## config.mk

```make
export PLATFORM = asap7
export DESIGN_NAME = condlogic
export DESIGN_NICKNAME = d
export VERILOG_FILES = /design/src/rtl/condlogic_pkg.sv /design/src/rtl/condlogic_condcheck.sv /design/src/rtl/condlogic.sv
export SDC_FILE = /design/constraint.sdc
export NUM_CORES = 1
export LEC_CHECK = 0
export BUFFER_PORTS_ARGS = -buffer_cell BUFx2_ASAP7_75t_R
export CAP_MARGIN = 40
export CORE_AREA = 1.5 1.5 5.6 5.8
export CORNER = BC
export DETAILED_ROUTE_END_ITERATION = 7
export DIE_AREA = 0 0 7.1 7.3
export HOLD_SLACK_MARGIN = 5.0
export PLACE_DENSITY = 0.7
export SLEW_MARGIN = 20
export SYNTH_ARGS = -nofsm -noshare
export SYNTH_HDL_FRONTEND = slang
export SYNTH_HIERARCHICAL = 1
export SYNTH_MINIMUM_KEEP_SIZE = 0
export SYNTH_SLANG_ARGS = --single-unit
```

## constraint.sdc

```tcl
# times in ps, capacitances in fF
create_clock -name clk -period 455 [get_ports clk]
set_input_delay 22.75 -clock clk [delete_from_list [all_inputs] [get_ports clk]]
set_output_delay 22.75 -clock clk [all_outputs]
set_load 3 [all_outputs]
```

## src/rtl/condlogic_pkg.sv

```systemverilog
// Shared processor definitions used by the conditional-execution logic:
// the sixteen condition-field encodings and the bit positions of the
// architectural flags inside the 4-bit {N,Z,C,V} vector.
package condlogic_pkg;

   // Condition field encodings (instruction bits [31:28])
   localparam logic [3:0] COND_EQ  = 4'b0000;
   localparam logic [3:0] COND_NE  = 4'b0001;
   localparam logic [3:0] COND_CS  = 4'b0010;
   localparam logic [3:0] COND_CC  = 4'b0011;
   localparam logic [3:0] COND_MI  = 4'b0100;
   localparam logic [3:0] COND_PL  = 4'b0101;
   localparam logic [3:0] COND_VS  = 4'b0110;
   localparam logic [3:0] COND_VC  = 4'b0111;
   localparam logic [3:0] COND_HI  = 4'b1000;
   localparam logic [3:0] COND_LS  = 4'b1001;
   localparam logic [3:0] COND_GE  = 4'b1010;
   localparam logic [3:0] COND_LT  = 4'b1011;
   localparam logic [3:0] COND_GT  = 4'b1100;
   localparam logic [3:0] COND_LE  = 4'b1101;
   localparam logic [3:0] COND_AL  = 4'b1110;
   localparam logic [3:0] COND_UNC = 4'b1111;

   // Flag bit positions inside {N,Z,C,V}
   localparam int FLAG_N = 3;
   localparam int FLAG_Z = 2;
   localparam int FLAG_C = 1;
   localparam int FLAG_V = 0;

endpackage

```

## src/rtl/condlogic_condcheck.sv

```systemverilog
// Purely combinational condition evaluator: decides whether an instruction
// with the given condition field executes, based on the architectural flags.
module condcheck
   import condlogic_pkg::*;
(
   input  logic [3:0] Cond,
   input  logic [3:0] Flags,
   output logic       CondEx
);

   logic flagN;
   logic flagZ;
   logic flagC;
   logic flagV;

   assign flagN = Flags[FLAG_N];
   assign flagZ = Flags[FLAG_Z];
   assign flagC = Flags[FLAG_C];
   assign flagV = Flags[FLAG_V];

   // Decode the condition field into a single execute/skip decision;
   // AL and the 1111 encoding both execute unconditionally.
   always_comb begin
      CondEx = 1'b1;
      case (Cond)
         COND_EQ:  CondEx = flagZ;
         COND_NE:  CondEx = ~flagZ;
         COND_CS:  CondEx = flagC;
         COND_CC:  CondEx = ~flagC;
         COND_MI:  CondEx = flagN;
         COND_PL:  CondEx = ~flagN;
         COND_VS:  CondEx = flagV;
         COND_VC:  CondEx = ~flagV;
         COND_HI:  CondEx = flagC & ~flagZ;
         COND_LS:  CondEx = ~flagC | flagZ;
         COND_GE:  CondEx = (flagN == flagV);
         COND_LT:  CondEx = (flagN != flagV);
         COND_GT:  CondEx = ~flagZ & (flagN == flagV);
         COND_LE:  CondEx = flagZ | (flagN != flagV);
         COND_AL:  CondEx = 1'b1;
         COND_UNC: CondEx = 1'b1;
         default:  CondEx = 1'b1;
      endcase
   end

endmodule

```

## src/rtl/condlogic.sv

```systemverilog
// Conditional-execution unit: holds the architectural flags, evaluates the
// instruction condition and gates PC, register-file and memory writes with
// the registered condition result.
module condlogic
   import condlogic_pkg::*;
(
   input  logic       clk,
   input  logic       reset,
   input  logic [3:0] Cond,
   input  logic [3:0] ALUFlags,
   input  logic [1:0] FlagW,
   input  logic       PCS,
   input  logic       NextPC,
   input  logic       RegW,
   input  logic       MemW,
   output logic       PCWrite,
   output logic       RegWrite,
   output logic       MemWrite,
   output logic [3:0] Flags,
   output logic       CondEx
);

   logic [1:0] nz_q;
   logic [1:0] nz_d;
   logic [1:0] cv_q;
   logic [1:0] cv_d;
   logic       condExD_q;

   assign Flags = {nz_q, cv_q};

   condcheck u_condcheck (
      .Cond   (Cond),
      .Flags  (Flags),
      .CondEx (CondEx)
   );

   // Each flag pair loads only when its write is requested and the
   // instruction passes its condition, so a skipped instruction leaves flags intact.
   always_comb begin
      nz_d = nz_q;
      cv_d = cv_q;
      if (FlagW[1] && CondEx) begin
         nz_d = ALUFlags[3:2];
      end
      if (FlagW[0] && CondEx) begin
         cv_d = ALUFlags[1:0];
      end
   end

   // Flag registers and the delayed condition result; reset clears them at
   // once so any write gated by the delayed condition is aborted immediately.
   always_ff @(posedge clk or posedge reset) begin
      if (reset) begin
         nz_q      <= 2'b00;
         cv_q      <= 2'b00;
         condExD_q <= 1'b0;
      end else begin
         nz_q      <= nz_d;
         cv_q      <= cv_d;
         condExD_q <= CondEx;
      end
   end

   assign PCWrite  = (PCS && condExD_q) || NextPC;
   assign RegWrite = RegW && condExD_q;
   assign MemWrite = MemW && condExD_q;

endmodule

```

==> impl_metrics.yaml, run 1 <==
setup_path:
  worstPathCellList: "INVx1 > XNOR2x1 > OA211x2 > OR4x1 > AO21x1 > NAND3x1 > BUFx2"
  rr_worst_depth: 9
  crit_family: "simple AND/OR/NAND/NOR gates"
  worst_setup_path_start_kind: "register"
  arrival_ps: 228
  cpMaxStageDelayCell: "DFFASRHQNx1"
  crit_path_max_incr_delay_ps: 44
  critPathMaxFanout: 4
  endpoint_kind: "output pin"
  crit_buf_inv: 2
  crit_cells: 7
  crit_required_ps: 432
  critPathKind: "reg2out"
clocking:
  cts_setup_buffers: 0
  h-tree-depth: 1
  numCtsBuffers: 3
  cts_buffer_depth: 2
  clock_sinks: 5
  cts_tree: "built"
  clk_latency_ps: 26
  clkTransAtPathRegs_ps: 9
  clockRootBuffer: "BUFx2"
  holdBufCountCts: 1
  post_cts_resized: 0
logic_synthesis:
  post-synth-top-count-cell: "INVx1"
  synth_area_per_cell_um2: 0.122
  synth_fa_ha_area_frac: 0
  ys_types: 16
  yosys_warnings: 33
  synth_commonest_cells: "INVx1, AO21x1, DFFASRHQNx1, NAND2x1"
  ys_ff_latch: 5
  yosysTopAreaCell: "DFFASRHQNx1"
  synth_compound_area_frac: 0.216
  synth-simple-area-share: 0.252
  synth_top_cell_area_share: 0.312
  synthTopCellsByArea: "DFFASRHQNx1, XNOR2x2, AO21x1"
  syn-instance-count: 50
  synth_xor_area_frac: 0.134
  synthArstFlopShare: 1.00
  seq_area_frac_synth: 0.312
  synth_comb_area_leader: "simple AND/OR/NAND/NOR gates"
  synth_top_flop_cell: "DFFASRHQNx1"
  syn_area_um2: 6.08
floorplan:
  num_io_pins: 24
  die_area_um2: 51.8
  start_util: 0.371
  num_rows: 15
  dieHeight_um: 7.30
  die_w_um: 7.10
  core_area_um2: 16.4
global_routing:
  grt_max_degree: 6
  track_usage: 0.0336
  grt_overflow: 0
  grt_pass1_wl_um: 213
  grt_pass1_vias: 542
sta:
  fin_skew_ps: 1.05
  rsz0062_at_grt: "false"
  hold_viol: 0
  worst_hold_slack_ps: 10.7
  fmax_mhz: 3990
  worstMarginPinSlew_ps: 47.5
  fin_setup_tns_ps: 0
  period_minus_slack_ps: 251
  drv_slew: 0
  finalCritPeriodShare: 0.551
  slew_headroom: 0.852
  setup_viol: 0
detailed_routing:
  drc: 0
  wl_um: 130
  drt-vias-per-instance: 4.72
  route.vias.total: 529
  firstDrtPassIters: 2
  antenna_left: 0
  avgRoutedWirePerCell_um: 1.16
  drt_iter0_drc: 14
layout:
  antennaDiodeCount: 0
  final_nets: 99
  drive_gt1_frac: 0.537
  areaGrowthSynthToFinish_pct: 50.8
placed_design:
  place.gp.congestion: 0.482
  dp_hpwl_um: 115
  portBuffers: 23
power:
  power_leakage_nw: 5.00
  power_density_nw_per_um2: 13500
  ir_drop_v: 0.00235
run_status:
  outcome: "finished clean"
hold_path:
  hold_depth: 2
  hold_class: "in2reg"
job:
  maxCapViolations: 0
[power breakdown]
part | leakage [nW] | switching [mW] | internal, mW | total (mW)
Clock | 0.174 | 0.00682 | 0.0115 | 0.0183
Combinational | 4.21 | 0.0353 | 0.0394 | 0.0747
Sequential | 0.610 | 0.00444 | 0.0263 | 0.0307
Total | 5.00 | 0.0465 | 0.0772 | 0.124
[worst register-to-register path, delay by kind of cell, from the launching register on]
family	cells	stage delay (ps)
AO/OA/AOI/OAI	3	64
XOR/XNOR	1	20
buffers and inverters	1	16
flip-flops	1	44
AND/OR/NAND/NOR	4	76
[layer usage]
metal / vias to the layer above / track usage / wire length [µm]
M7: - / 0 / 0
M2: 255 / 0.0500 / 39
M3: 38 / 0.0662 / 60
M1: 217 / - / -
M5: 0 / 0.0339 / 16
M4: 19 / 0.0170 / 13
M6: 0 / 0 / 0
[registers in the layout, indices dropped and copies added (netlist names)]
register and count:
cv_q 2, condExD_q 1, nz_q 2
[layout make-up]
type                       instances  area, µm²
inverter                          11      0.481
multi-input combinational         33       3.66
clock buffer                       4      0.292
sequential                         5       1.90
fill                             113       7.23
timing repair buffer              24       1.75
tie                                5      0.219
tap                               30      0.875
[path summary, 6_finish.rpt]
check | from | to | slack [ps]
max in group asynchronous | reset | condExD_q$_DFF_PP0_ | 433
worst max register to register | cv_q[0]$_DFFE_PP0P_ | nz_q[0]$_DFFE_PP0P_ | 221
worst min-delay path | ALUFlags[1] | cv_q[1]$_DFFE_PP0P_ | 11
min in group asynchronous | reset | cv_q[0]$_DFFE_PP0P_ | 11
worst max-delay path | cv_q[0]$_DFFE_PP0P_ | CondEx | 204
worst min register to register | nz_q[1]$_DFFE_PP0P_ | nz_q[1]$_DFFE_PP0P_ | 48
[stage by stage]
stage          instance area [µm²]  utilization  worst slack [ps]  cells  total power, mW
2_1_floorplan                 6.25            -               217     54           0.0895
3_3_place_gp                  8.81        0.537               223    107            0.106
3_5_place_dp                  8.81        0.537               223    107            0.106
4_1_cts                       9.17        0.559               202    112            0.125
5_1_grt                       9.17        0.559               195    112            0.129
6_report                      9.17        0.559               204    112            0.124
[cells by family after synthesis]
group                     count (synthesis)
DFF                                       5
xor gates and xnor gates                  5
buffers and inverters                    11
other                                     1
AOI/OAI and AO/OA                        13
and+or+nand+nor                          15
[cell usage in the layout (no fill, tap or decap), drive strengths merged]
cell       instances
AND4               1
AOI22              1
OR3                1
NAND2              7
BUF               28
TIEHI              5
OA211              2
AO21               6
XNOR2              5
OA21               4
NAND3              1
AND2               4
DFFASRHQN          5
OR4                1
INV               11
Power figures use the tool's default switching activity.
==> run 2: changes to the inputs <==
PLACE_DENSITY = 0.72   (was 0.7)
clock period = 230 ps   (was 455 ps; I/O delays follow)
==> impl_metrics.yaml, run 2 (synthesized netlist as in run 1, its figures left out) <==
clocking:
  clkTransAtPathRegs_ps: 9
  clock_sinks: 5
  cts_tree: "built"
  h-tree-depth: 1
  clockRootBuffer: "BUFx2"
  numCtsBuffers: 3
  cts_buffer_depth: 2
  clk_latency_ps: 26
power:
  p_switching_uw: 98.7
  pwr-share-comb: 0.631
  ir_drop_v: 0.00483
  power_leakage_nw: 5.59
  power_uw: 264
  p_int_uw: 166
  p_clk_frac: 0.138
  power_density_nw_per_um2: 26600
  switching_share: 0.373
  pwr-share-seq: 0.231
placed_design:
  post-place-ws_ps: 7.98
  dp_hpwl_um: 118
  portBuffers: 23
  place.gp.congestion: 0.487
  placed_area_um2: 8.97
setup_path:
  critPathMaxFanout: 4
  worstPathCellList: "INVx2 > XNOR2x1 > OA211x2 > OR4x1 > AO21x2 > NAND3x2 > BUFx6f"
  rr_worst_depth: 9
  crit_required_ps: 219
  reg2reg_to: "nz_q[0]$_DFFE_PP0P_"
  arrival_ps: 212
  cpMaxStageDelayCell: "DFFASRHQNx1"
  crit_buf_inv: 2
  r2r_start: "cv_q[0]$_DFFE_PP0P_"
  endpoint_kind: "output pin"
  reg2reg_slack_ps: 9
  worst_setup_path_start_kind: "register"
  crit_family: "compound AO/OA/AOI/OAI gates"
  critPathKind: "reg2out"
  crit_path_max_incr_delay_ps: 44
global_routing:
  grt_max_degree: 6
  grt_overflow: 0
  grt_pass1_wl_um: 241
  grt_pass1_vias: 596
  track_usage: 0.0388
sta:
  period_minus_slack_ps: 223
  fin_skew_ps: 1.00
  worst_hold_slack_ps: 7.94
  setup_viol: 0
  fmax_mhz: 4480
  worstMarginPinSlew_ps: 31.5
  slew_headroom: 0.902
  hold_viol: 0
  finalCritPeriodShare: 0.971
  worst_slack_ps: 6.71
  drv_slew: 0
hold_path:
  hold_end: "cv_q[0]$_DFFE_PP0P_"
  hold_class: "in2reg"
  hold_depth: 3
  hold_start: "FlagW[0]"
detailed_routing:
  firstDrtPassIters: 2
  drt-vias-per-instance: 4.71
  route.vias.total: 561
  drt_iter0_drc: 16
  wl_um: 148
  antenna_left: 0
  drc: 0
  avgRoutedWirePerCell_um: 1.24
job:
  maxCapViolations: 0
floorplan:
  num_rows: 15
  num_io_pins: 24
  die_w_um: 7.10
  start_util: 0.371
  die_area_um2: 51.8
  dieHeight_um: 7.30
  core_area_um2: 16.4
layout:
  layout_commonest_cell: "BUFx2"
  areaGrowthSynthToFinish_pct: 63.8
  antennaDiodeCount: 0
  final_area_um2: 9.96
  layout_common_cells: "BUFx2, INVx1"
  final_nets: 106
  drive_gt1_frac: 0.618
  top_regs: "cv_q (2), nz_q (2), condExD_q (1)"
run_status:
  outcome: "finished clean"
-- run 2: per-stage QoR --
| stage | utilization | instances | setup TNS [ps] |
|---|---|---|---|
| floorplan | - | 54 | 0 |
| global placement | 0.547 | 107 | 0 |
| finish | 0.607 | 119 | 0 |
| global route | 0.607 | 119 | -1.80 |
| detailed placement | 0.547 | 107 | 0 |
| CTS | 0.603 | 119 | 0 |
-- run 2: worst max-delay path by stage --
stage                             start             endpoint  slack, ps  cells past startpoint
global route        cv_q[0]$_DFFE_PP0P_               CondEx         -2                      7
CTS                 cv_q[0]$_DFFE_PP0P_               CondEx        0.9                      7
detailed placement  cv_q[0]$_DFFE_PP0P_  nz_q[0]$_DFFE_PP0P_          8                      9
finish              cv_q[0]$_DFFE_PP0P_               CondEx          7                      7
global placement    cv_q[0]$_DFFE_PP0P_  nz_q[1]$_DFFE_PP0P_          9                      9
floorplan           cv_q[0]$_DFFE_PP0P_  nz_q[1]$_DFFE_PP0P_          5                      9
-- run 2: layer usage --
metal | routed length, µm | track usage | vias to the layer above
M7 | 0 | 0 | -
M6 | 0 | 0 | 0
M5 | 15 | 0.0331 | 0
M4 | 13 | 0.0251 | 16
M3 | 73 | 0.0763 | 29
M2 | 45 | 0.0586 | 286
M1 | - | - | 230
-- run 2: power by group through the flow --
stage / Clock (mW) / Combinational (mW) / Sequential, mW
2_1_floorplan: 0 / 0.120 / 0.0617
3_3_place_gp: 0 / 0.151 / 0.0632
3_5_place_dp: 0 / 0.153 / 0.0628
4_1_cts: 0.0367 / 0.165 / 0.0612
5_1_grt: 0.0393 / 0.174 / 0.0622
6_report: 0.0365 / 0.167 / 0.0610
-- run 2: timing repair --
action / in CTS / in global routing
resized for setup: 1 / 2
endpoints found under the hold margin: 9 / 0
setup buffers: 2 / 0
pin swaps: 1 / 2
setup endpoints to repair: 1 / 2
hold buffers: 6 / 0
-- run 2: area by class of cell --
class / count / area, µm²
fillers: 110 / 6.44
inverters: 11 / 0.510
tie cells: 5 / 0.219
clock buffers: 4 / 0.292
flip-flops and latches: 5 / 1.90
multi-input cells: 33 / 3.81
well taps: 30 / 0.875
repair buffers: 31 / 2.36
-- run 2: tightest hold or removal path, stage by stage --
cell and delay, ps:
BUFx2 11, NAND2x2 7, OA21x2 17
==> run 3: changes to the inputs <==
BUFFER_PORTS_ARGS = -buffer_cell BUFx4_ASAP7_75t_R   (was -buffer_cell BUFx2_ASAP7_75t_R)
PLACE_DENSITY = 0.7   (was 0.72)
clock period = 210 ps   (was 230 ps; I/O delays follow)
==> impl_metrics.yaml, run 3 (synthesized netlist as in run 1, its figures left out) <==
setup_path:
  critPathKind: "reg2reg"
  reg2reg_to: "cv_q[1]$_DFFE_PP0P_"
  critPathMaxFanout: 3
  r2r_start: "cv_q[0]$_DFFE_PP0P_"
  endpoint_kind: "register"
  rr_worst_depth: 10
  startpoint: "cv_q[0]$_DFFE_PP0P_"
  crit_family: "compound AO/OA/AOI/OAI gates"
  crit_cells: 10
  worstPathCellList: "INVx2 > XNOR2x1 > OA211x2 > OR4x1 > AO21x2 > NAND3x2 > BUFx4f > NAND2x2 > NAND2x1 > OA21x2"
  crit_path_max_incr_delay_ps: 45
  cpMaxStageDelayCell: "DFFASRHQNx1"
  crit_path_end: "cv_q[1]$_DFFE_PP0P_"
  worst_setup_path_start_kind: "register"
  arrival_ps: 234
  crit_buf_inv: 2
  crit_required_ps: 223
  reg2reg_slack_ps: -11
clocking:
  numCtsBuffers: 3
  cts_tree: "built"
  clkTransAtPathRegs_ps: 9
  cts_buffer_depth: 2
  clockRootBuffer: "BUFx2"
  h-tree-depth: 1
  clock_sinks: 5
  clk_latency_ps: 27
layout:
  fin_util: 0.691
  top_regs: "cv_q (2), nz_q (2), condExD_q (1)"
  layout_commonest_cell: "BUFx4"
  fillers: 85
  layout_common_cells: "BUFx4, BUFx2, INVx1, BUFx3"
  final_nets: 114
  drive_gt1_frac: 0.649
  antennaDiodeCount: 0
  areaGrowthSynthToFinish_pct: 86.3
power:
  ir_drop_v: 0.00610
  power_leakage_nw: 6.97
  power_density_nw_per_um2: 29600
global_routing:
  track_usage: 0.0415
  grt_pass1_wl_um: 258
  grt_overflow: 0
  grt_pass1_vias: 664
  grt_max_degree: 6
detailed_routing:
  drc: 0
  m2_length_um: 42
  antenna_left: 0
  m3_length_um: 75
  avgRoutedWirePerCell_um: 1.15
  drt-vias-per-instance: 4.57
  route.vias.total: 581
  wl_m4_um: 14
  firstDrtPassIters: 2
  wl_um: 146
  drt_iter0_drc: 3
sta:
  period_minus_slack_ps: 221
  fmax_mhz: 4530
  rsz0062_at_grt: "true"
  setup_viol: 5
  fin_skew_ps: 1.11
  worstMarginPinSlew_ps: 29.7
  hold_viol: 0
  worst_slack_ps: -10.8
  drv_slew: 0
  finalCritPeriodShare: 1.05
  slew_headroom: 0.907
placed_design:
  place.gp.congestion: 0.501
  post-place-ws_ps: -5.28
  portBuffers: 23
  dp_hpwl_um: 127
floorplan:
  die_area_um2: 51.8
  die_w_um: 7.10
  num_io_pins: 24
  dieHeight_um: 7.30
  core_area_um2: 16.4
  num_rows: 15
  start_util: 0.371
run_status:
  violations: "setup timing"
  outcome: "finished, violations left"
job:
  maxCapViolations: 0
hold_path:
  hold_class: "in2reg"
run 3: cell count changes in the layout (fill, tap and decap cells not counted), sizes merged:
cell,delta
BUF,+8
run 3: per-stage QoR:
step           area [µm²]  TNS (ps)  std cells  hold slack [ps]  power [mW]
2_1_floorplan        6.42     -47.5         54             8.29       0.198
4_1_cts              11.3     -58.0        127             10.1       0.335
6_report             11.3     -50.1        127             10.3       0.335
3_5_place_dp         10.4     -16.2        116             25.1       0.287
3_3_place_gp         10.4     -9.67        116             25.1       0.286
5_1_grt              11.3     -93.8        127             9.92       0.348
run 3: where the power goes:
group          internal, mW  switching [mW]
combinational         0.139          0.0898
sequential           0.0570         0.00915
clock                0.0249          0.0151
run 3: cell type report:
| cell class | instances | area [µm²] | share of cell area |
|---|---|---|---|
| clock buffers | 4 | 0.292 | 0.0257 |
| inverters | 11 | 0.510 | 0.0450 |
| multi-input cells | 33 | 3.81 | 0.336 |
| flip-flops and latches | 5 | 1.90 | 0.167 |
| well taps | 30 | 0.875 | 0.0772 |
| tie cells | 5 | 0.219 | 0.0193 |
| repair buffers | 39 | 3.73 | 0.329 |
run 3: worst min-delay path by stage:
stage	startpoint	slack (ps)	depth (start not counted)	end
global placement	reset	25	2	nz_q[0]$_DFFE_PP0P_
CTS	FlagW[1]	10	3	nz_q[0]$_DFFE_PP0P_
detailed placement	reset	25	2	nz_q[0]$_DFFE_PP0P_
global route	FlagW[1]	10	3	nz_q[0]$_DFFE_PP0P_
floorplan	reset	8	1	condExD_q$_DFF_PP0_
finish	FlagW[1]	10	3	nz_q[0]$_DFFE_PP0P_
run 3: worst min-delay path, stage by stage:
cell	delay, ps
BUFx4	15
NAND2x2	7
OA21x2	16
run 3: what timing repair did:
item	in CTS	in global routing
setup buffers	1	0
setup endpoints to repair	5	5
cloned	0	0
pin swaps	1	0
hold buffers	6	0
gates resized for setup	2	2
hold endpoints to repair	9	0
run 3: layer usage:
layer	share of wire	track usage
M5	0.096	0.0322
M3	0.51	0.0902
M4	0.096	0.0276
M7	0	0
M2	0.29	0.0550
M6	0	0
